This run uses the ASAP7 PDK with modified .lib files. The gates' delay, capacitance and power values were changed, so the results differ from those of the original ASAP7. The other PDK files (.lef, .gds, wire RC) are unchanged.

--- src/rtl/rlbp_pkg.sv ---
// ---------------------------------------------------------------------------
// rlbp_pkg
// Shared definitions for the RLBP result-stream receiver: the receiver state
// encoding, default code width, error-counter width and a saturating
// increment helper used by the error counter.
// ---------------------------------------------------------------------------
package rlbp_pkg;

  typedef enum logic [1:0] {
    IDLE      = 2'd0,
    SHIFT     = 2'd1,
    WAIT_DONE = 2'd2
  } rlbp_state_e;

  localparam int RLBP_CODE_W_DEFAULT = 8;
  localparam int ERR_CNT_W           = 8;

  // Increment that sticks at all-ones instead of wrapping back to zero.
  function automatic logic [ERR_CNT_W-1:0] satInc(input logic [ERR_CNT_W-1:0] v);
    return (v == {ERR_CNT_W{1'b1}}) ? v : v + ERR_CNT_W'(1);
  endfunction

endpackage

--- src/rtl/rlbp_rx_fifo.sv ---
// ---------------------------------------------------------------------------
// rlbp_rx_fifo
// Code buffer between the serial receiver and the management side.
//
// Build option RLBP_RX_FIFO_EN:
//   defined   : DEPTH-entry circular buffer, pointers carry an extra wrap bit
//               so full and empty can be told apart.
//   undefined : single holding register; DEPTH is ignored and the buffer is
//               full whenever it holds a code.
// In both builds a pop in the same cycle as a push on a full buffer frees the
// slot, so the push is accepted.
//
// Ports:
//   i_clk, i_rst_n : clock, asynchronous active-low reset
//   i_push, i_data : write request and code to write
//   i_pop          : consumer takes the head entry (ignored when empty)
//   o_data         : head entry
//   o_full/o_empty : occupancy status
//   o_drop         : push refused because the buffer was full (1-cycle pulse)
// ---------------------------------------------------------------------------
module rlbp_rx_fifo #(
  parameter int WIDTH = 8,
  parameter int DEPTH = 4
) (
  input  logic             i_clk,
  input  logic             i_rst_n,
  input  logic             i_push,
  input  logic [WIDTH-1:0] i_data,
  input  logic             i_pop,
  output logic [WIDTH-1:0] o_data,
  output logic             o_full,
  output logic             o_empty,
  output logic             o_drop
);

  logic w_doPush;
  logic w_doPop;

`ifdef RLBP_RX_FIFO_EN

  localparam int AW = $clog2(DEPTH);

  logic [WIDTH-1:0] r_mem [DEPTH];
  logic [AW:0]      r_wrPtr;
  logic [AW:0]      r_rdPtr;

  // Equal pointers mean empty; equal index with differing wrap bits means full.
  assign o_empty  = (r_wrPtr == r_rdPtr);
  assign o_full   = (r_wrPtr[AW] != r_rdPtr[AW]) &&
                    (r_wrPtr[AW-1:0] == r_rdPtr[AW-1:0]);
  assign w_doPop  = i_pop & ~o_empty;
  assign w_doPush = i_push & (~o_full | w_doPop);
  assign o_drop   = i_push & ~w_doPush;
  assign o_data   = r_mem[r_rdPtr[AW-1:0]];

  // Storage and pointers. The array is cleared on reset so the head output
  // reads zero before the first code arrives.
  always_ff @(posedge i_clk or negedge i_rst_n) begin
    if (!i_rst_n) begin
      for (int i = 0; i < DEPTH; i++) begin
        r_mem[i] <= '0;
      end
      r_wrPtr <= '0;
      r_rdPtr <= '0;
    end else begin
      if (w_doPush) begin
        r_mem[r_wrPtr[AW-1:0]] <= i_data;
        r_wrPtr                <= r_wrPtr + (AW+1)'(1);
      end
      if (w_doPop) begin
        r_rdPtr <= r_rdPtr + (AW+1)'(1);
      end
    end
  end

`else

  logic [WIDTH-1:0] r_data;
  logic             r_valid;

  assign o_full   = r_valid;
  assign o_empty  = ~r_valid;
  assign w_doPop  = i_pop & r_valid;
  assign w_doPush = i_push & (~r_valid | w_doPop);
  assign o_drop   = i_push & ~w_doPush;
  assign o_data   = r_data;

  // Single holding register. A push wins over a simultaneous pop, which is
  // what lets a code replace the one being consumed in the same cycle.
  always_ff @(posedge i_clk or negedge i_rst_n) begin
    if (!i_rst_n) begin
      r_data  <= '0;
      r_valid <= 1'b0;
    end else if (w_doPush) begin
      r_data  <= i_data;
      r_valid <= 1'b1;
    end else if (w_doPop) begin
      r_valid <= 1'b0;
    end
  end

`endif

endmodule

--- src/rtl/rlbp_stream_rx.sv ---
// ---------------------------------------------------------------------------
// rlbp_stream_rx
// Receiver for the RLBP controller's serial result stream. The slow serial
// clock is oversampled in the wb_clk_i domain; each frame (start strobe,
// CODE_W data bits MSB first, done strobe) is reassembled into one code,
// framing is checked, and good codes are buffered behind a valid/ready
// handshake.
//
// Build option RLBP_RX_FIFO_EN selects a FIFO_DEPTH-entry buffer; without it
// a single holding register is used (see rlbp_rx_fifo).
//
// Ports:
//   wb_clk_i, wb_rst_ni  : system clock, asynchronous active-low reset
//   ser_clk_i            : serial bit clock (asynchronous)
//   ser_start_i          : frame start marker
//   ser_data_i           : serial data, MSB first
//   ser_done_i           : frame end marker
//   clr_i                : clear overflow flag and error counter
//   code_o, code_valid_o : head-of-buffer code and its valid flag
//   code_ready_i         : consumer accepts code_o
//   frame_err_o          : 1-cycle pulse per framing error
//   err_cnt_o            : saturating framing-error count
//   overflow_o           : sticky, a completed code was dropped
//   busy_o               : receiver is inside a frame
// ---------------------------------------------------------------------------
module rlbp_stream_rx
  import rlbp_pkg::*;
#(
  parameter int CODE_W      = RLBP_CODE_W_DEFAULT,
  parameter int FIFO_DEPTH  = 4,
  parameter int SYNC_STAGES = 2
) (
  input  logic                 wb_clk_i,
  input  logic                 wb_rst_ni,
  input  logic                 ser_clk_i,
  input  logic                 ser_start_i,
  input  logic                 ser_data_i,
  input  logic                 ser_done_i,
  input  logic                 clr_i,
  output logic [CODE_W-1:0]    code_o,
  output logic                 code_valid_o,
  input  logic                 code_ready_i,
  output logic                 frame_err_o,
  output logic [ERR_CNT_W-1:0] err_cnt_o,
  output logic                 overflow_o,
  output logic                 busy_o
);

  localparam int CNT_W = $clog2(CODE_W + 1);

  logic [SYNC_STAGES-1:0] r_syncClk;
  logic [SYNC_STAGES-1:0] r_syncStart;
  logic [SYNC_STAGES-1:0] r_syncData;
  logic [SYNC_STAGES-1:0] r_syncDone;
  logic                   r_clkPrev;

  rlbp_state_e            r_state;
  logic [CODE_W-1:0]      r_shift;
  logic [CNT_W-1:0]       r_bitCnt;
  logic                   r_push;
  logic                   r_frameErr;
  logic [ERR_CNT_W-1:0]   r_errCnt;
  logic                   r_overflow;

  logic                   w_sClk;
  logic                   w_start;
  logic                   w_data;
  logic                   w_done;
  logic                   w_strobe;
  logic                   w_err;
  logic                   w_pop;
  logic                   w_empty;
  logic                   w_full;
  logic                   w_drop;

  // Identical flop chains on all four serial inputs keep start/data/done
  // aligned with the synchronized clock they were launched against.
  always_ff @(posedge wb_clk_i or negedge wb_rst_ni) begin
    if (!wb_rst_ni) begin
      r_syncClk   <= '0;
      r_syncStart <= '0;
      r_syncData  <= '0;
      r_syncDone  <= '0;
      r_clkPrev   <= 1'b0;
    end else begin
      r_syncClk   <= {r_syncClk[SYNC_STAGES-2:0],   ser_clk_i};
      r_syncStart <= {r_syncStart[SYNC_STAGES-2:0], ser_start_i};
      r_syncData  <= {r_syncData[SYNC_STAGES-2:0],  ser_data_i};
      r_syncDone  <= {r_syncDone[SYNC_STAGES-2:0],  ser_done_i};
      r_clkPrev   <= w_sClk;
    end
  end

  assign w_sClk   = r_syncClk[SYNC_STAGES-1];
  assign w_start  = r_syncStart[SYNC_STAGES-1];
  assign w_data   = r_syncData[SYNC_STAGES-1];
  assign w_done   = r_syncDone[SYNC_STAGES-1];
  assign w_strobe = w_sClk & ~r_clkPrev;

  // A framing error is any start or done marker out of place while a frame
  // is open, or a missing done after the last data bit. Start together with
  // done in IDLE is a legal frame start and not an error.
  assign w_err = w_strobe &
                 (((r_state == SHIFT)     & (w_start | w_done)) |
                  ((r_state == WAIT_DONE) & (w_start | ~w_done)));

  // Frame state machine with its registered outputs: push request, error
  // pulse and the saturating error counter. Start always restarts the frame,
  // so it takes priority over done and data in every state.
  always_ff @(posedge wb_clk_i or negedge wb_rst_ni) begin
    if (!wb_rst_ni) begin
      r_state    <= IDLE;
      r_shift    <= '0;
      r_bitCnt   <= '0;
      r_push     <= 1'b0;
      r_frameErr <= 1'b0;
      r_errCnt   <= '0;
    end else begin
      r_push     <= 1'b0;
      r_frameErr <= w_err;

      if (clr_i) begin
        r_errCnt <= w_err ? ERR_CNT_W'(1) : '0;
      end else if (w_err) begin
        r_errCnt <= satInc(r_errCnt);
      end

      if (w_strobe) begin
        case (r_state)
          IDLE: begin
            if (w_start) begin
              r_shift  <= '0;
              r_bitCnt <= '0;
              r_state  <= SHIFT;
            end
          end
          SHIFT: begin
            if (w_start) begin
              r_shift  <= '0;
              r_bitCnt <= '0;
            end else if (w_done) begin
              r_state <= IDLE;
            end else begin
              r_shift  <= {r_shift[CODE_W-2:0], w_data};
              r_bitCnt <= r_bitCnt + CNT_W'(1);
              if (r_bitCnt == CNT_W'(CODE_W - 1)) begin
                r_state <= WAIT_DONE;
              end
            end
          end
          WAIT_DONE: begin
            if (w_start) begin
              r_shift  <= '0;
              r_bitCnt <= '0;
              r_state  <= SHIFT;
            end else begin
              r_push  <= w_done;
              r_state <= IDLE;
            end
          end
          default: begin
            r_state <= IDLE;
          end
        endcase
      end
    end
  end

  // Sticky overflow flag. A drop in the same cycle as a clear still sets it,
  // so a lost code is never hidden.
  always_ff @(posedge wb_clk_i or negedge wb_rst_ni) begin
    if (!wb_rst_ni) begin
      r_overflow <= 1'b0;
    end else begin
      r_overflow <= w_drop | (r_overflow & ~clr_i);
    end
  end

  assign w_pop = ~w_empty & code_ready_i;

  // The shift register is untouched until the next start strobe, which is
  // at least one full serial period away, so it can feed the buffer directly
  // in the push cycle.
  rlbp_rx_fifo #(
    .WIDTH (CODE_W),
    .DEPTH (FIFO_DEPTH)
  ) u_fifo (
    .i_clk   (wb_clk_i),
    .i_rst_n (wb_rst_ni),
    .i_push  (r_push),
    .i_data  (r_shift),
    .i_pop   (w_pop),
    .o_data  (code_o),
    .o_full  (w_full),
    .o_empty (w_empty),
    .o_drop  (w_drop)
  );

  assign code_valid_o = ~w_empty;
  assign frame_err_o  = r_frameErr;
  assign err_cnt_o    = r_errCnt;
  assign overflow_o   = r_overflow;
  assign busy_o       = (r_state != IDLE);

endmodule

--- config.mk ---
export PLATFORM = asap7
export DESIGN_NAME = rlbp_stream_rx
export DESIGN_NICKNAME = d
export VERILOG_FILES = /design/src/rtl/rlbp_pkg.sv /design/src/rtl/rlbp_rx_fifo.sv /design/src/rtl/rlbp_stream_rx.sv
export SDC_FILE = /design/constraint.sdc
export NUM_CORES = 1
export LEC_CHECK = 0
export ABC_AREA = 1
export BC_NLDM_LIB_FILES = /design/modified/asap7sc7p5t_AO_RVT_FF_nldm_211120.lib /design/modified/asap7sc7p5t_INVBUF_RVT_FF_nldm_220122.lib /design/modified/asap7sc7p5t_OA_RVT_FF_nldm_211120.lib /design/modified/asap7sc7p5t_SIMPLE_RVT_FF_nldm_211120.lib /design/modified/asap7sc7p5t_SEQ_RVT_FF_nldm_220123.lib
export BUFFER_PORTS_ARGS = -buffer_cell BUFx2_ASAP7_75t_R
export CAP_MARGIN = 5
export CORE_UTILIZATION = 50
export CORNER = BC
export DETAILED_ROUTE_END_ITERATION = 16
export GPL_TIMING_DRIVEN = 0
export PLACE_DENSITY_LB_ADDON = 0.25
export SYNTH_ARGS = -nofsm -noshare
export SYNTH_HDL_FRONTEND = slang
export SYNTH_SLANG_ARGS = --single-unit
--- constraint.sdc ---
# times in ps, capacitances in fF
create_clock -name wb_clk_i -period 430 [get_ports wb_clk_i]
set_input_delay 43 -clock wb_clk_i [delete_from_list [all_inputs] [get_ports wb_clk_i]]
set_output_delay 43 -clock wb_clk_i [all_outputs]
set_load 5 [all_outputs]
--- asap7_excerpts/config.mk ---
# From asap7/config.mk (excerpt)
# The design's config.mk overrides what is set with ?=.
export DONT_USE_CELLS          = *x1p*_ASAP7* *xp*_ASAP7*
export DONT_USE_CELLS          += SDF* ICG*
export MIN_ROUTING_LAYER       ?= M2
export MIN_CLK_ROUTING_LAYER   ?= M4
export MAX_ROUTING_LAYER       ?= M7
--- asap7_excerpts/tech.lef ---
# From asap7/lef/asap7_tech_1x_201209.lef (excerpt)
LAYER M1
  TYPE ROUTING ;
  DIRECTION VERTICAL ;
  PITCH 0.036 ;
  WIDTH 0.018 ;
END M1
LAYER M2
  TYPE ROUTING ;
  DIRECTION HORIZONTAL ;
  WIDTH 0.018 ;
  PITCH 0.045 0.036 ;
END M2
LAYER M3
  TYPE ROUTING ;
  DIRECTION VERTICAL ;
  PITCH 0.036 ;
  WIDTH 0.018 ;
END M3
LAYER M4
  TYPE ROUTING ;
  DIRECTION HORIZONTAL ;
  PITCH 0.048 ;
  WIDTH 0.024 ;
END M4
LAYER M5
  TYPE ROUTING ;
  DIRECTION VERTICAL ;
  PITCH 0.048 ;
  WIDTH 0.024 ;
END M5
LAYER M6
  TYPE ROUTING ;
  DIRECTION HORIZONTAL ;
  PITCH 0.064 ;
  WIDTH 0.032 ;
END M6
LAYER M7
  TYPE ROUTING ;
  DIRECTION VERTICAL ;
  PITCH 0.064 ;
  WIDTH 0.032 ;
  TYPE ROUTING ;
  DIRECTION VERTICAL ;
END M7
# From asap7/lef/asap7sc7p5t_28_R_1x_220121a.lef (excerpt)
SITE asap7sc7p5t
  CLASS CORE ;
  SIZE 0.054 BY 0.270 ;
END asap7sc7p5t
--- asap7_excerpts/setRC.tcl ---
# From asap7/setRC.tcl (excerpt)
# kohm/um and fF/um, for estimates until the routed wires are extracted.
set_layer_rc -layer M2 -resistance 4.62311E-02 -capacitance 1.84542E-01
set_layer_rc -layer M3 -resistance 3.63251E-02 -capacitance 1.53955E-01
set_layer_rc -layer M4 -resistance 2.03083E-02 -capacitance 1.89434E-01
set_layer_rc -layer M5 -resistance 1.93005E-02 -capacitance 1.71593E-01
set_layer_rc -layer M6 -resistance 1.18619E-02 -capacitance 1.76146E-01
set_layer_rc -layer M7 -resistance 1.25311E-02 -capacitance 1.47030E-01
set_wire_rc -signal -resistance 3.23151E-02 -capacitance 1.73323E-01
set_wire_rc -clock -resistance 5.13971E-02 -capacitance 1.44549E-01
--- asap7_excerpts/modified/cells.lib ---
/* modified .lib (not the original values) */
/* An excerpt, not the whole library; the values are the modified ones that the flow read. Cells:
   for some kinds of gate, the type with the most instances after synthesis of run 1. It also covers
   part of the worst setup path after layout of run 1. Some of that path's arcs have their delay
   table, with only the index points near the path's slews and loads. Further tables are examples,
   with their first few index points only. Units and nominal conditions, the same in each file, are
   given once. Other cells, attributes and tables are omitted. */
/* /design/modified/asap7sc7p5t_AO_RVT_FF_nldm_211120.lib (modified) */
library (asap7sc7p5t_AO_RVT_FF_nldm_211120) {
  delay_model : table_lookup;
  capacitive_load_unit (1,ff);
  leakage_power_unit : "1pW";
  time_unit : "1ps";
  voltage_unit : "1V";
  nom_voltage : 0.77;
  lu_table_template (delay_template_7x7_x1) {
    variable_1 : input_net_transition;
    variable_2 : total_output_net_capacitance;
  }
  cell (AO21x1_ASAP7_75t_R) {
    area : 0.08748;
    leakage_power () {
      value : 104.159;
    }
    pin (Y) {
      direction : output;
      function : "(A1 * A2) + (B)";
      timing () {
        related_pin : "A1";
        timing_sense : positive_unate;
        timing_type : combinational;
        cell_rise (delay_template_7x7_x1) {
          index_1 ("5, 10");
          index_2 ("0.72, 1.44, 2.88");
          values ( \
            "21.6577, 25.6531, 32.8094", \
            "23.1998, 27.2017, 34.3485" \
          );
        }
      }
    }
    pin (A1) {
      direction : input;
      capacitance : 0.539407;
    }
    pin (A2) {
      direction : input;
      capacitance : 0.551731;
    }
    pin (B) {
      direction : input;
      capacitance : 0.551983;
    }
  }
}
/* /design/modified/asap7sc7p5t_INVBUF_RVT_FF_nldm_220122.lib (modified) */
library (asap7sc7p5t_INVBUF_RVT_FF_nldm_211120) {
  lu_table_template (delay_template_7x7_x1) {
    variable_1 : input_net_transition;
    variable_2 : total_output_net_capacitance;
  }
  cell (BUFx2_ASAP7_75t_R) {
    area : 0.0729;
    leakage_power () {
      value : 97.416;
    }
    pin (Y) {
      direction : output;
      function : "A";
      timing () {
        related_pin : "A";
        timing_sense : positive_unate;
        timing_type : combinational;
        cell_rise (delay_template_7x7_x1) {
          index_1 ("5, 10");
          index_2 ("1.44, 2.88");
          values ( \
            "17.9662, 21.2041", \
            "20.125, 23.3547" \
          );
        }
      }
    }
    pin (A) {
      direction : input;
      capacitance : 0.744384;
    }
  }
  cell (INVx1_ASAP7_75t_R) {
    area : 0.04374;
    leakage_power () {
      value : 26.4191;
    }
    pin (Y) {
      direction : output;
      function : "!A";
    }
    pin (A) {
      direction : input;
      capacitance : 0.704227;
    }
  }
  cell (INVx2_ASAP7_75t_R) {
    area : 0.05832;
    pin (Y) {
      direction : output;
      function : "!A";
      timing () {
        related_pin : "A";
        timing_sense : negative_unate;
        timing_type : combinational;
        cell_fall (delay_template_7x7_x1) {
          index_1 ("80, 160");
          index_2 ("2.88, 5.76, 11.52");
          values ( \
            "17.0656, 25.2408, 37.831", \
            "21.1672, 32.1083, 48.7112" \
          );
        }
      }
    }
    pin (A) {
      direction : input;
      capacitance : 1.36006;
    }
  }
}
/* /design/modified/asap7sc7p5t_OA_RVT_FF_nldm_211120.lib (modified) */
library (asap7sc7p5t_OA_RVT_FF_nldm_211120) {
  lu_table_template (delay_template_7x7_x1) {
    variable_1 : input_net_transition;
    variable_2 : total_output_net_capacitance;
  }
  power_lut_template (power_template_7x7_x1) {
    variable_1 : input_transition_time;
    variable_2 : total_output_net_capacitance;
  }
  cell (OAI21x1_ASAP7_75t_R) {
    area : 0.11664;
    leakage_power () {
      value : 62.2707;
    }
    pin (Y) {
      direction : output;
      function : "(!A1 * !A2) + (!B)";
      timing () {
        related_pin : "A2";
        timing_sense : negative_unate;
        timing_type : combinational;
        cell_rise (delay_template_7x7_x1) {
          index_1 ("10, 20");
          index_2 ("2.88, 5.76, 11.52");
          values ( \
            "19.7439, 29.803, 49.8362", \
            "23.0281, 33.1366, 53.1701" \
          );
        }
      }
      internal_power () {
        related_pin : "B";
        when : "(!A1 * A2)";
        rise_power (power_template_7x7_x1) {
          index_1 ("5, 10");
          index_2 ("0.72, 1.44, 2.88");
          values ( \
            "0.340732, 0.34732, 0.356483", \
            "0.332838, 0.336814, 0.345214" \
          );
        }
      }
    }
    pin (A1) {
      direction : input;
      capacitance : 1.14007;
    }
    pin (A2) {
      direction : input;
      capacitance : 0.992606;
    }
    pin (B) {
      direction : input;
      capacitance : 1.26858;
    }
  }
}
/* /design/modified/asap7sc7p5t_SIMPLE_RVT_FF_nldm_211120.lib (modified) */
library (asap7sc7p5t_SIMPLE_RVT_FF_nldm_250407) {
  lu_table_template (delay_template_7x7) {
    variable_1 : input_net_transition;
    variable_2 : total_output_net_capacitance;
  }
  power_lut_template (power_template_7x7) {
    variable_1 : input_transition_time;
    variable_2 : total_output_net_capacitance;
  }
  cell (AND4x2_ASAP7_75t_R) {
    area : 0.11664;
    cell_leakage_power : 83.3525;
    leakage_power () {
      value : 83.3525;
    }
    pin (Y) {
      direction : output;
      function : "(A * B * C * D)";
      timing () {
        related_pin : "A";
        timing_sense : positive_unate;
        timing_type : combinational;
        cell_rise (delay_template_7x7) {
          index_1 ("5, 10");
          index_2 ("1.44, 2.88, 5.76");
          values ( \
            "46.4923, 52.8807, 63.265", \
            "48.7859, 55.1671, 65.552" \
          );
        }
      }
    }
    pin (A) {
      direction : input;
      capacitance : 0.788218;
    }
    pin (B) {
      direction : input;
      capacitance : 0.73637;
    }
    pin (C) {
      direction : input;
      capacitance : 0.73364;
    }
    pin (D) {
      direction : input;
      capacitance : 0.754918;
    }
  }
  cell (NAND2x1_ASAP7_75t_R) {
    area : 0.08748;
    cell_leakage_power : 66.4507;
    leakage_power () {
      value : 66.4507;
    }
    pin (Y) {
      direction : output;
      function : "(!A) + (!B)";
      timing () {
        related_pin : "B";
        timing_sense : negative_unate;
        timing_type : combinational;
        cell_rise (delay_template_7x7) {
          index_1 ("20, 40");
          index_2 ("0.72, 1.44");
          values ( \
            "15.4711, 19.7736", \
            "20.5277, 26.1646" \
          );
        }
      }
    }
    pin (A) {
      direction : input;
      capacitance : 1.18688;
    }
    pin (B) {
      direction : input;
      capacitance : 1.1886;
    }
  }
  cell (NOR2x1_ASAP7_75t_R) {
    area : 0.08748;
    cell_leakage_power : 50.9189;
    leakage_power () {
      value : 50.9189;
    }
    pin (Y) {
      direction : output;
      function : "(!A * !B)";
      timing () {
        related_pin : "B";
        timing_sense : negative_unate;
        timing_type : combinational;
        cell_fall (delay_template_7x7) {
          index_1 ("20, 40");
          index_2 ("0.72, 1.44, 2.88");
          values ( \
            "10.7486, 13.9403, 19.0446", \
            "13.5618, 17.7106, 24.409" \
          );
        }
      }
      internal_power () {
        related_pin : "B";
        rise_power (power_template_7x7) {
          index_1 ("5, 10, 20");
          index_2 ("0.72, 1.44, 2.88");
          values ( \
            "0.477877, 0.488921, 0.497803", \
            "0.465598, 0.474757, 0.486827", \
            "0.463429, 0.468076, 0.475773" \
          );
        }
      }
    }
    pin (A) {
      direction : input;
      capacitance : 0.947813;
    }
    pin (B) {
      direction : input;
      capacitance : 0.960645;
    }
  }
  cell (OR4x2_ASAP7_75t_R) {
    area : 0.11664;
    cell_leakage_power : 113.027;
    leakage_power () {
      value : 113.027;
    }
    pin (Y) {
      direction : output;
      function : "(A) + (B) + (C) + (D)";
      timing () {
        related_pin : "A";
        timing_sense : positive_unate;
        timing_type : combinational;
        cell_rise (delay_template_7x7) {
          index_1 ("5, 10");
          index_2 ("1.44, 2.88, 5.76");
          values ( \
            "22.8028, 27.1781, 35.0724", \
            "25.862, 30.2359, 38.15" \
          );
        }
      }
    }
    pin (A) {
      direction : input;
      capacitance : 0.56498;
    }
    pin (B) {
      direction : input;
      capacitance : 0.528014;
    }
    pin (C) {
      direction : input;
      capacitance : 0.526047;
    }
    pin (D) {
      direction : input;
      capacitance : 0.541555;
    }
  }
  cell (TIEHIx1_ASAP7_75t_R) {
    area : 0.04374;
    cell_leakage_power : 0.873494;
    leakage_power () {
      value : 0.873494;
    }
    pin (H) {
      direction : output;
      function : "1";
    }
  }
  cell (XOR2x2_ASAP7_75t_R) {
    area : 0.16038;
    cell_leakage_power : 148.257;
    leakage_power () {
      value : 148.257;
    }
    pin (Y) {
      direction : output;
      function : "(A * !B) + (!A * B)";
      timing () {
        related_pin : "A";
        timing_sense : non_unate;
        timing_type : combinational;
        cell_rise (delay_template_7x7) {
          index_1 ("5, 10");
          index_2 ("1.44, 2.88");
          values ( \
            "34.7369, 38.6246", \
            "36.9435, 40.8373" \
          );
        }
      }
    }
    pin (A) {
      direction : input;
      capacitance : 0.926118;
    }
    pin (B) {
      direction : input;
      capacitance : 1.00602;
    }
  }
}
/* /design/modified/asap7sc7p5t_SEQ_RVT_FF_nldm_220123.lib (modified) */
library (asap7sc7p5t_SEQ_RVT_FF_nldm_220123) {
  lu_table_template (delay_template_7x7) {
    variable_1 : input_net_transition;
    variable_2 : total_output_net_capacitance;
  }
  power_lut_template (passive_power_template_7x1) {
    variable_1 : input_transition_time;
  }
  cell (DFFASRHQNx1_ASAP7_75t_R) {
    area : 0.37908;
    leakage_power () {
      value : 226.898;
    }
    pin (QN) {
      direction : output;
      function : "IQN";
      timing () {
        related_pin : "CLK";
        timing_sense : non_unate;
        timing_type : rising_edge;
        cell_rise (delay_template_7x7) {
          index_1 ("20, 40");
          index_2 ("5.76, 11.52, 23.04");
          values ( \
            "115.02, 146.524, 205.195", \
            "122.522, 154.012, 212.721" \
          );
        }
      }
    }
    pin (CLK) {
      direction : input;
      capacitance : 0.447805;
      internal_power () {
        when : "(!D * !RESETN * !SETN * !QN)";
        rise_power (passive_power_template_7x1) {
          index_1 ("5, 10");
          values ( \
            "0.25422, 0.250542" \
          );
        }
      }
    }
    pin (D) {
      direction : input;
      capacitance : 0.554852;
    }
    pin (RESETN) {
      direction : input;
      capacitance : 0.714589;
    }
    pin (SETN) {
      direction : input;
      capacitance : 1.03637;
    }
    ff (IQN,IQNN) {
      clear : "!SETN";
      clocked_on : "CLK";
      next_state : "!D";
      preset : "!RESETN";
    }
  }
}
(results with the modified .lib)
After elaboration in Yosys (flattened, before gate mapping)
Index checks and enable logic that the tools add are counted.
Word-level totals
  bits of input ports: 8
  flip-flop bits (word level): 43
Cells by class
  bitwise logic cells: 19
  eq/ne operators: 10
  muxes and demuxes: 23
  reductions and logical operators: 9
  add/subtract/negate cells: 2
Operator list (number)
  $mux W8: 6
  $pmux W8 S2: 1
  $mux W4: 3
  $and A1 B1 Y1: 9
  $add A8 B1 Y8 const B: 1
  $eq A8 B8 Y1 const B: 1
  $mux W2: 4
  $pmux W4 S2: 1
  $reduce_and A4 Y1: 2
  $reduce_bool A2 Y1: 4
  $mux W1: 7
  $ne A2 B2 Y1 const B: 3
  $pmux W2 S3: 1
  $not A1 Y1: 5
  $or A1 B1 Y1: 5
  $add A4 B1 Y4 const B: 1
  $eq A4 B3 Y1 const B: 1
  $ne A3 B2 Y1 const B: 1
  $ne A3 B3 Y1 const B: 1
  $eq A2 B1 Y1 const B: 1
  $eq A2 B2 Y1 const B: 1
  $logic_not A2 Y1: 1
  $ne A2 B1 Y1 const B: 1
  $reduce_and A2 Y1: 1
  $reduce_or A2 Y1: 1

Logic depth before layout (Yosys ltp)
Gate-level depths: netlist of run 1.
  depth after elaboration: 7
  mapped depth: 9
  gate-level depth less buffers: 9

By module
From an unflattened synthesis of run 1, not the netlist that was laid out.
Second synthesis, totals
  cell total of the unflattened synthesis: 227
  area total of the unflattened synthesis: 32.163 um2
By module, submodules not included
  rlbp_stream_rx: instances 1, area an instance 25.617 um2, cells an instance 178
  rlbp_rx_fifo: instances 1, area an instance 6.546 um2, cells an instance 49

Worst setup path before layout of run 1
OpenSTA, ideal clock, no wires.
  path kind: reg-to-reg
  from: reg r_state[1]
  to: reg r_errCnt[3], in the netlist err_cnt_o[3]
  period minus slack after synthesis: 304.7 ps
  setup time: 28.8 ps
  cell stages (with the launch flop): 9
  data required time: 401.2 ps
  slack: 125.3 ps
  arrival time: 275.9 ps
  path through: DFFASRHQNx1 INVx2 NAND2x1 NOR2x1 OAI21x1 OAI21x1 INVx2 NOR2x1 NOR2x2
On the way
  cells in the longest elaborated chain, start to end: 6
  elaborated cells on any way between the ends: 8
  classes of those cells: eq/ne: 2; bitwise: 4; reduce/logical: 2
RTL lines
  from (decl): line rlbp_stream_rx.sv:57  | rlbp_state_e r_state;
  from (signal assigned): line rlbp_stream_rx.sv:112  | r_state <= IDLE;
  from (signal assigned): line rlbp_stream_rx.sv:134  | r_state <= SHIFT;
  from (signal assigned): line rlbp_stream_rx.sv:142  | r_state <= IDLE;
  $eq A2 B1 Y1 or $eq A2 B2 Y1 (tied branches): line rlbp_stream_rx.sv:104, rlbp_stream_rx.sv:105
  $and A1 B1 Y1, on equally long branches: line rlbp_stream_rx.sv:104, rlbp_stream_rx.sv:105
  $or A1 B1 Y1 (*): line rlbp_stream_rx.sv:104  | (((r_state == SHIFT) & (w_start | w_done)) |
  $and A1 B1 Y1 (*): line rlbp_stream_rx.sv:103  | assign w_err = w_strobe &
  $reduce_bool A2 Y1 (no line) (*)
  $reduce_and A2 Y1 (no line) (*)
  to (signal assigned): line rlbp_stream_rx.sv:123  | r_errCnt <= w_err ? ERR_CNT_W'(1) : '0;
  to (signal assigned): line rlbp_stream_rx.sv:125  | r_errCnt <= satInc(r_errCnt);
  to (decl): line rlbp_stream_rx.sv:62  | logic [ERR_CNT_W-1:0] r_errCnt;
Mark *: on every way between the ends. The rest lies on a longest branch, timed or not.
A chain may end at the register's enable or synchronous reset.

Final worst setup path of run 1
Ends and elaborated chain as after synthesis.

The excerpt's cells in the synthesized netlist of run 1
Instances and area
  INVx1: number 50, area of all instances 2.187 um2
  NOR2x1: number 47, area of all instances 4.112 um2
  DFFASRHQNx1: number 43, area of all instances 16.300 um2
  OAI21x1: number 33, area of all instances 3.849 um2
  NAND2x1: number 14, area of all instances 1.225 um2
  AO21x1: number 12, area of all instances 1.050 um2
  BUFx2: number 7, area of all instances 0.510 um2
  INVx2: number 5, area of all instances 0.292 um2
  XOR2x2: number 3, area of all instances 0.481 um2
  AND4x2: number 1, area of all instances 0.117 um2
  OR4x2: number 1, area of all instances 0.117 um2
  TIEHIx1: number 1, area of all instances 0.044 um2
  types not in the excerpt (12): number 26, area of all instances 3.587 um2
  all cells: number 243, area of all instances 33.869 um2

Slew, load and delay along the final worst setup path of run 1
Loads are pin plus wire capacitance. Wire resistance can move a delay away from a plain table lookup.
Launch
  path kind: reg-to-reg
  launch clock arrival: 59.4 ps
Arc by arc
  DFFASRHQNx1: pins CLK -> QN, transitions rise -> rise, wire delay to the input 0.0 ps, slew at the input 40.0 ps, load capacitance 6.75 fF, cell delay 127.6 ps
  INVx2: pins A -> Y, transitions rise -> fall, wire delay to the input 0.4 ps, slew at the input 96.6 ps, load capacitance 6.18 fF, cell delay 27.2 ps
  NAND2x1: pins B -> Y, transitions fall -> rise, wire delay to the input 1.4 ps, slew at the input 38.4 ps, load capacitance 1.00 fF, cell delay 22.3 ps
  NOR2x1: pins B -> Y, transitions rise -> fall, wire delay to the input 0.1 ps, slew at the input 24.5 ps, load capacitance 1.03 fF, cell delay 12.8 ps
  OAI21x1: pins A2 -> Y, transitions fall -> rise, wire delay to the input 0.1 ps, slew at the input 17.7 ps, load capacitance 7.06 fF, cell delay 36.4 ps
  OAI21x1: pins A2 -> Y, transitions rise -> fall, wire delay to the input 0.9 ps, slew at the input 65.2 ps, load capacitance 8.25 fF, cell delay 43.0 ps
  INVx2: pins A -> Y, transitions fall -> rise, wire delay to the input 1.4 ps, slew at the input 67.7 ps, load capacitance 2.04 fF, cell delay 16.7 ps
  NOR2x1: pins B -> Y, transitions rise -> fall, wire delay to the input 0.2 ps, slew at the input 20.8 ps, load capacitance 1.98 fF, cell delay 16.0 ps
  NOR2x2: pins B -> Y, transitions fall -> rise, wire delay to the input 0.1 ps, slew at the input 19.2 ps, load capacitance 0.66 fF, cell delay 9.3 ps
End of the path
  arrival time: 375.3 ps
  data required time: 464.7 ps
  slack: 89.4 ps

(results with the modified .lib)
==> reports/qor.txt, run 1 <==
final setup vio count = 0
relative slew slack = 44.1%
RR Startpoint = r_state[1]
I/O Buffers = 26
crit-path max FO = 7
drt initial violations = 29
Slew @ Worst Pin = 179 ps
post-synth cell types = 24
Hold Vio Cnt, Final = 5
Pleak = 19.0 nW
total track usage = 6.42%
failing checks = negative hold slack
r2r endpoint = err_cnt_o[3]
Max Clk Rate = 2940 MHz
htree depth = 2
class of the worst hold path = input pin to asynchronous set/reset pin
total of max-cap violations = 0
drt total wl = 497 um
endpoint class of the critical path = register
RSZ-0062 raised after global routing = false
Syn Area/Cell = 0.139 um2
Vias/cell = 5.33
Reg2Reg Setup Slack = 89 ps
Num CTS Buffers = 5
I/O pins = 28
Worst Path Required = 465 ps
vias in the first global route = 1,990
Yosys warning total = 1
Synth Cell Area = 33.9 um2
Die Ht = 10.2 um
Die X = 10.2 um
worst hold slack = -2.52 ps
max incr delay on CP = 128 ps
global placement routability congestion = 0.555
root buf cell = BUFx2
FF-to-FF path depth = 8
largest net degree at the start of global routing = 44
flops & latches, synth = 43
Initial Util = 51.3%
VDD IR max = 2480 uV
DR DRC count = 0
Pwr Density = 9940 nW/um2
routed vias = 2,100
CP Cell Sequence = INVx2 -> NAND2x1 -> NOR2x1 -> OAI21x1 -> OAI21x1 -> INVx2 -> NOR2x1 -> NOR2x2
DR pass1 iterations = 4
Post-CTS Setup Inserts = 0
cell count after synthesis = 243
total grt overflow = 0
critical path start-end classification = register to register
Clock Skew = 6.18 ps
fin. max-slew vios = 0
Die ar. = 105 um2
CTS tree = done
status = finished, violations left
Final nets = 341
sequential fraction of the synthesis area = 48.1%
clk sinks = 43
first-pass GRT wire length = 853 um
CTS Buffer Depth = 2
CP arrival = 375 ps
Area growth syn-to-layout = 22.0%
CP Launch Type = register
clk slew on worst S/H paths = 40 ps
DP HPWL = 365 um
final setup TNS = 0 ps
crit path time final = 341 ps
FP Rows = 30
fraction of layout cells with a size suffix above 1 = 23.1%
Max stage delay cell, worst path = DFFASRHQNx1
WL/cell = 1.26 um
ant diodes = 0
core footprint = 66.0 um2
post-route ant nets = 0
final period utilization = 79.2%
Clock Latency Late Sink = 59 ps
==> per-stage QoR <==
stage               setup slack (ps)  util (%)  cell area, um2  total power [W]  cells
finish                          89.4      62.6            41.3         0.000411    394
global route                    79.5      62.6            41.3         0.000429    394
CTS                             94.6      62.1            41.0         0.000413    390
detailed placement               106      59.6            39.4         0.000330    371
global placement                 104      59.6            39.4         0.000328    371
floorplan                        125         -            35.7         0.000293    285
==> cells in the final DEF, fill, tap and decap left out, drive strengths merged, types with 3 or more instances in the layout <==
master,Yosys,final
INV,57,58
OAI21,33,33
BUF,9,57
TIEHI,1,43
AO21,12,12
NAND2,16,16
NOR2,51,51
AOI21,3,3
NOR3,7,7
XOR2,3,3
DFFASRHQN,43,43
==> metal layers <==
layer | vias up | GRT usage [%] | routed length (um)
M1 | 866 | - | -
M2 | 1144 | 14.6 | 198
M3 | 72 | 12.9 | 245
M4 | 18 | 2.20 | 36
M5 | 0 | 1.71 | 16
M6 | 0 | 0 | 0
M7 | - | 0 | 0
==> repair_timing <==
action / in CTS / in global routing
hold buffers: 11 / 4
endpoints found under the hold margin: 50 / 4
resized for setup: 0 / 0
==> cells in the mapped netlist (all sizes together) <==
library cell / instances / area, um2
AO32: 1 / 0.117
OAI22: 1 / 0.146
OA21: 2 / 0.204
DFFASRHQN: 43 / 16.3
AOI21: 3 / 0.350
NOR2: 51 / 4.69
TIEHI: 1 / 0.0437
OAI21: 33 / 3.85
NOR3: 7 / 1.12
OR4: 1 / 0.117
BUF: 9 / 0.744
AND4: 1 / 0.117
NAND2: 16 / 1.52
AO21: 12 / 1.05
INV: 57 / 2.70
XOR2: 3 / 0.481
NAND3: 2 / 0.321
==> report_power, final <==
part	total (W)	internal [W]	leakage (nW)	switching [W]
clock network	0.0000827	0.0000361	0.768	0.0000466
logic	0.000191	0.0000568	12.5	0.000134
registers	0.000137	0.000119	5.72	0.0000188
total	0.000411	0.000212	19.0	0.000199
==> flip-flops by register name, indices dropped and copies added, names as in the netlist <==
register,count
overflow_o,1
u_fifo.o_full,1
r_syncClk,2
r_clkPrev,1
r_shift,8
r_syncDone,2
frame_err_o,1
u_fifo.o_data,8
r_push,1
r_syncStart,2
err_cnt_o,8
r_state,2
r_syncData,2
r_bitCnt,4
==> worst max-delay path: cells and delay by family (launching register included) <==
| kind | cells | cell delay [ps] |
|---|---|---|
| DFF | 1 | 128 |
| buffers and inverters | 2 | 44 |
| and+or+nand+nor | 4 | 60 |
| AOI/OAI and AO/OA | 2 | 79 |
==> cell type report <==
cell class                 instances  area, um2
inverter                          57       2.70
clock buffer                       7      0.831
fill                             373       24.7
tap                               60       1.75
sequential                        43       16.3
timing repair buffer              41       2.99
buffer                             9      0.744
clock inverter                     1     0.0437
tie                               43       1.88
multi-input combinational        133       14.1
==> worst max path at each step <==
stage / start / to
after floorplan: r_state[1] / err_cnt_o[3]
after global placement: r_state[1] / err_cnt_o[1]
after detailed placement: r_state[1] / err_cnt_o[1]
after CTS: r_state[1] / err_cnt_o[3]
after global routing: r_state[1] / err_cnt_o[3]
final: r_state[1] / err_cnt_o[3]
==> logic make-up after synthesis <==
kind of cell           after synthesis  share of synthesized area [%]
AO/OA/AOI/OAI                       52                           16.9
XOR/XNOR                             3                           1.42
buffers and inverters               66                           10.2
flip-flops                          43                           48.1
other                                1                          0.129
AND/OR/NAND/NOR                     78                           23.3
Note: power is estimated with default switching activity, not from simulation.
==> run 2: changes to the inputs <==
--- a/config.mk
+++ b/config.mk
@@ -5,7 +5,7 @@
 export SDC_FILE = /design/constraint.sdc
 export NUM_CORES = 1
 export LEC_CHECK = 0
-export ABC_AREA = 1
+export ABC_AREA = 0
 export BC_NLDM_LIB_FILES = /design/modified/asap7sc7p5t_AO_RVT_FF_nldm_211120.lib /design/modified/asap7sc7p5t_INVBUF_RVT_FF_nldm_220122.lib /design/modified/asap7sc7p5t_OA_RVT_FF_nldm_211120.lib /design/modified/asap7sc7p5t_SIMPLE_RVT_FF_nldm_211120.lib /design/modified/asap7sc7p5t_SEQ_RVT_FF_nldm_220123.lib
 export BUFFER_PORTS_ARGS = -buffer_cell BUFx2_ASAP7_75t_R
 export CAP_MARGIN = 5
==> constraint.sdc (replaced) <==
# times in ps, capacitances in fF
create_clock -name wb_clk_i -period 350 [get_ports wb_clk_i]
set_input_delay 35 -clock wb_clk_i [delete_from_list [all_inputs] [get_ports wb_clk_i]]
set_output_delay 35 -clock wb_clk_i [all_outputs]
set_load 5 [all_outputs]
(results with the modified .lib)
==> reports/qor.txt, run 2 <==
clk sinks = 43 (unchanged)
routed vias = 1,833 (-13%)
endpoint class of the critical path = register
Largest delay share family, worst path = simple AND/OR/NAND/NOR gates
Initial Util = 51.7% (+0.38 points)
Max Clk Rate = 2850 MHz (-3.0%)
final setup vio count = 1 (+1)
CP Cell Sequence = OR4x2 -> OA21x2 -> OA211x2 -> XNOR2x2 -> AND2x4
post-synth top area share = 58.1% (+10 points)
DR pass1 iterations = 4 (unchanged)
DR DRC count = 0 (unchanged)
final period utilization = 100% (+21 points)
total grt overflow = 0 (unchanged)
VDD IR max = 1730 uV (-30%)
Final nets = 281 (-18%)
final worst setup slack = -1.32 ps (-90.7 ps)
failing checks = negative setup slack
Hold Vio Cnt, Final = 0 (-5)
I/O pins = 28 (unchanged)
htree depth = 2 (unchanged)
Die ar. = 90.1 um2 (-14%)
Fillers = 286 (-23%)
final setup TNS = -1.32 ps (-1.32 ps)
Clock Latency Late Sink = 59 ps (about the same)
largest net degree at the start of global routing = 37 (-16%)
CP Launch Type = register
drt initial violations = 35 (+21%)
Most used DFF post-synth = DFFASRHQNx1
class of the worst hold path = input pin to asynchronous set/reset pin
Die X = 9.49 um (-7.2%)
Pwr Density = 7310 nW/um2 (-26%)
relative slew slack = 56.8% (+13 points)
Max stage delay cell, worst path = DFFASRHQNx1
Num CTS Buffers = 5 (unchanged)
root buf cell = BUFx2
most common cell in the netlist = DFFASRHQNx1
commonest cells in the netlist = 43 x DFFASRHQNx1, 33 x INVx1, 13 x OA21x2
crit path time final = 351 ps (+10.7 ps)
sequential fraction of the synthesis area = 58.1% (+10 points)
fraction of layout cells with a size suffix above 1 = 32.8% (+9.8 points)
status = finished, violations left
cell count after synthesis = 172 (-29%)
critical path start-end classification = register to register
WP buf/inv = 0 (-2)
ys async rst share = 100% (unchanged)
FP Rows = 27 (-10%)
Die Ht = 9.49 um (-7.2%)
post-synth cell types = 34 (+42%)
WL/cell = 1.27 um (+1.0%)
Finished Layout Cells = 328 (-17%)
drt total wl = 418 um (-16%)
Yosys top cell by area = DFFASRHQNx1
commonest non-fill, non-tap cell in the layout = BUFx2
Slew @ Worst Pin = 138 ps (-40.7 ps)
CTS Buffer Depth = 2 (unchanged)
most frequent cells in the layout = 52 x BUFx2, 43 x DFFASRHQNx1, 43 x TIEHIx1
core footprint = 54.3 um2 (-18%)
Vias/cell = 5.59 (+4.8%)
total of max-cap violations = 0 (unchanged)
vias in the first global route = 1,719 (-14%)
RSZ-0062 raised after global routing = true
ant diodes = 0 (unchanged)
total track usage = 6.18% (-0.24 points)
crit-path max FO = 5 (-2)
Clock Skew = 5.02 ps (-1.16 ps)
fin. max-slew vios = 0 (unchanged)
first-pass GRT wire length = 707 um (-17%)
CP arrival = 387 ps (+11 ps)
Area growth syn-to-layout = 28.8%
placed cells = 295 (-20%)
Yosys warning total = 1 (unchanged)
Syn Area/Cell = 0.163 um2 (+17%)
I/O Buffers = 27 (+3.8%)
CTS tree = done
global placement routability congestion = 0.546 (-1.6%)
clk slew on worst S/H paths = 35 ps (-5 ps)
Pleak = 16.4 nW (-13%)
largest cells by area after synthesis = DFFASRHQNx1 58%, INVx1 5.1%, OA21x2 4.7%
DP HPWL = 281 um (-23%)
post-route ant nets = 0 (unchanged)
Worst Path Required = 385 ps (-79 ps)
flops & latches, synth = 43 (unchanged)
Synth Cell Area = 28.1 um2 (-17%)
max incr delay on CP = 111 ps (-17 ps)
run 2: cell count changes after synthesis, moves of 4 or more:
| cell | before | now |
|---|---|---|
| BUFx2 | 7 | 2 |
| INVx2 | 5 | 1 |
| OA21x2 | 2 | 13 |
| OAI21x1 | 33 | 4 |
| AO21x1 | 12 | 6 |
| NOR2x1 | 47 | 8 |
| OR3x1 | 0 | 6 |
| INVx1 | 50 | 33 |
| NOR2x2 | 4 | 0 |
| NOR3x1 | 7 | 1 |
| OAI22x1 | 1 | 9 |
run 2: logic make-up after synthesis:
group	synth area share (%)
DFF	58.1
buffers and inverters	6.44
xor gates and xnor gates	0.571
AOI/OAI and AO/OA	17.6
other	0.156
and+or+nand+nor	17.2
run 2: repair_timing:
item / CTS / global route
resized for setup: 0 / 1
hold buffers: 19 / 0
setup buffers: 5 / 1
endpoints found under the setup margin: 5 / 4
pin swaps: 1 / 3
hold endpoints to repair: 53 / 0
run 2: final timing paths:
kind,startpoint,to,slack (ps),cells after the start
worst max-delay path,err_cnt_o[7],err_cnt_o[1],-1,5
worst min-delay path,wb_rst_ni,overflow_o,3,4
worst max register to register,err_cnt_o[7],err_cnt_o[1],-1,5
worst min register to register,r_syncData[0],r_syncData[1],56,1
max in group asynchronous,wb_rst_ni,u_fifo.o_data[3],246,5
min in group wb_clk_i,clr_i,err_cnt_o[0],5,3
run 2: power breakdown:
group | switching [W] | internal [W]
clock | 0.0000556 | 0.0000362
combinational | 0.0000345 | 0.0000230
sequential | 0.00000948 | 0.000105
run 2: metrics by stage:
| step | power, W | utilization [%] | hold slack [ps] | cell area, um2 | setup slack, ps |
|---|---|---|---|---|---|
| after global placement | 0.000167 | 61.6 | 31.9 | 33.4 | -6.40 |
| final | 0.000264 | 66.5 | 2.96 | 36.1 | -1.32 |
| after floorplan | 0.000156 | - | 2.71 | 29.9 | 4.97 |
| after detailed placement | 0.000167 | 61.6 | 32.0 | 33.4 | -6.74 |
| after global routing | 0.000275 | 66.5 | 0.452 | 36.1 | -7.63 |
| after CTS | 0.000266 | 66.3 | 2.44 | 36.0 | -3.56 |
run 2: final cells by class:
| class | instances | area (um2) | share of cell area (%) |
|---|---|---|---|
| sequential | 43 | 16.3 | 45.1 |
| clock buffer | 7 | 0.714 | 1.98 |
| multi-input combinational | 90 | 9.91 | 27.4 |
| timing repair buffer | 52 | 3.88 | 10.7 |
| inverter | 35 | 1.57 | 4.36 |
| clock inverter | 1 | 0.0583 | 0.161 |
| buffer | 3 | 0.248 | 0.686 |
| tap | 54 | 1.57 | 4.36 |
| tie | 43 | 1.88 | 5.20 |
run 2: worst reg2reg max path, delay by kind of cell, from the launching register on:
family	cells	stage delay, ps
flops	1	111
compound gates	2	70
simple gates	2	112
xor+xnor	1	37
run 2: routing by layer:
metal	track usage [%]	vias up	wire (um)
M1	-	734	-
M2	13.0	999	157
M3	12.4	80	208
M4	2.66	20	39
M5	2.26	0	13
M6	0	0	0
M7	0	-	0
==> run 3: changes to the inputs <==
--- a/config.mk
+++ b/config.mk
@@ -13,6 +13,7 @@
 export CORNER = BC
 export DETAILED_ROUTE_END_ITERATION = 16
 export GPL_TIMING_DRIVEN = 0
+export HOLD_SLACK_MARGIN = 15.0
 export PLACE_DENSITY_LB_ADDON = 0.25
 export SYNTH_ARGS = -nofsm -noshare
 export SYNTH_HDL_FRONTEND = slang
(results with the modified .lib)
==> reports/qor.txt, run 3 (synthesis gave the netlist of run 2 again) <==
status = finished, violations left
failing checks = negative setup slack
total grt overflow = 0 (unchanged)
Die ar. = 90.1 um2 (unchanged)
drt initial violations = 29 (-17%)
RSZ-0062 raised after global routing = true
final period utilization = 101% (+0.14 points)
first-pass GRT wire length = 715 um (+1.1%)
final setup vio count = 1 (unchanged)
class of the worst hold path = input pin to asynchronous set/reset pin
design area = 36.5 um2 (+1.0%)
routed wire length on M3 = 216 um (+3.8%)
core footprint = 54.3 um2 (unchanged)
post-route ant nets = 0 (unchanged)
relative slew slack = 47.7% (-9.1 points)
vias in the first global route = 1,739 (+1.2%)
Clock Skew = 5.13 ps (+0.111 ps)
CTS tree = done
highest metal used = M5
crit-path max FO = 5 (unchanged)
global placement routability congestion = 0.546 (unchanged)
CP Launch Type = register
htree depth = 2 (unchanged)
WL M2 = 153 um (-2.5%)
Final nets = 286 (+1.8%)
M4 wire length = 38 um (-2.6%)
Hold Vio Cnt, Final = 0 (unchanged)
Slew @ Worst Pin = 167 ps (+29.0 ps)
final worst setup slack = -1.82 ps (-0.496 ps)
most frequent cells in the layout = 57 x BUFx2, 43 x DFFASRHQNx1, 43 x TIEHIx1
CP arrival = 387 ps (about the same)
Area growth syn-to-layout = 30.1%
VDD IR max = 1770 uV (+2.6%)
I/O Buffers = 27 (unchanged)
Num CTS Buffers = 5 (unchanged)
endpoint class of the critical path = register
clk sinks = 43 (unchanged)
root buf cell = BUFx2
FP Rows = 27 (unchanged)
crit path time final = 352 ps (+0.496 ps)
Pleak = 16.6 nW (+1.5%)
Vias/cell = 5.57 (-0.27%)
WL/cell = 1.27 um (-0.32%)
DR pass1 iterations = 3 (-1)
fin. max-slew vios = 0 (unchanged)
DP HPWL = 281 um (unchanged)
routed vias = 1,856 (+1.3%)
fraction of layout cells with a size suffix above 1 = 34.1% (+1.2 points)
CTS Buffer Depth = 2 (unchanged)
total track usage = 6.23% (+0.049 points)
I/O pins = 28 (unchanged)
ant diodes = 0 (unchanged)
Die Ht = 9.49 um (unchanged)
critical path start-end classification = register to register
Initial Util = 51.7% (unchanged)
Worst Path Required = 385 ps (about the same)
Finished Core Util = 67.2% (+0.67 points)
largest net degree at the start of global routing = 44 (+19%)
Cell Area, Placed = 33.4 um2 (unchanged)
Die X = 9.49 um (unchanged)
drt total wl = 423 um (+1.2%)
total of max-cap violations = 0 (unchanged)
DR DRC count = 0 (unchanged)
clk slew on worst S/H paths = 37 ps (+2 ps)
Max Clk Rate = 2840 MHz (-0.14%)
commonest non-fill, non-tap cell in the layout = BUFx2
Pwr Density = 7290 nW/um2 (-0.18%)
Clock Latency Late Sink = 59 ps (about the same)
-- run 3: final cells by class --
cell class              instances  area [um2]
flip-flops and latches         43        16.3
multi-input cells              90        9.91
well taps                      54        1.57
tie cells                      43        1.88
fillers                       293        17.8
clock buffers                   7       0.714
plain buffers                   3       0.248
repair buffers                 57        4.24
clock inverters                 1      0.0583
inverters                      35        1.57
-- run 3: final timing paths --
path,startpoint,end,slack [ps],cells past startpoint
max,err_cnt_o[7],err_cnt_o[1],-2,5
min,wb_rst_ni,r_syncData[0],26,4
max reg2reg,err_cnt_o[7],err_cnt_o[1],-2,5
min reg2reg,r_syncData[0],r_syncData[1],56,1
max in group asynchronous,wb_rst_ni,err_cnt_o[5],273,4
min in group wb_clk_i,code_ready_i,overflow_o,30,5
-- run 3: critical path, cell delays in order (launching register included) --
cell and delay, ps:
DFFASRHQNx1 111, OR4x2 83, OA21x2 29, OA211x2 41, XNOR2x2 36, AND2x4 28
-- run 3: timing repair --
item / 4_1_cts / 5_1_grt
setup endpoints to repair: 5 / 5
resized for setup: 0 / 1
hold endpoints to repair: 53 / 0
setup buffers: 5 / 1
pin swaps: 1 / 4
hold buffers: 24 / 0
-- run 3: per-layer routing --
| layer | track usage, % | vias up |
|---|---|---|
| M5 | 2.26 | 0 |
| M7 | 0 | - |
| M3 | 12.8 | 85 |
| M1 | - | 744 |
| M6 | 0 | 0 |
| M4 | 2.66 | 19 |
| M2 | 12.8 | 1008 |
-- run 3: report_power, final --
part           total [W]  switching, W  internal (W)
Sequential      0.000115    0.00000964      0.000105
Combinational  0.0000589     0.0000352     0.0000237
Clock          0.0000924     0.0000562     0.0000362
-- run 3: stage by stage --
stage / cells / TNS [ps] / setup WS [ps] / total power, W / hold WS, ps
after CTS: 332 / -3.55 / -3.55 / 0.000267 / 28.5
after floorplan: 214 / 0 / 4.97 / 0.000156 / 2.71
after detailed placement: 295 / -8.41 / -6.74 / 0.000167 / 32.0
final: 333 / -1.82 / -1.82 / 0.000266 / 25.6
after global placement: 295 / -7.40 / -6.40 / 0.000167 / 31.9
after global routing: 333 / -7.63 / -7.63 / 0.000277 / 26.8
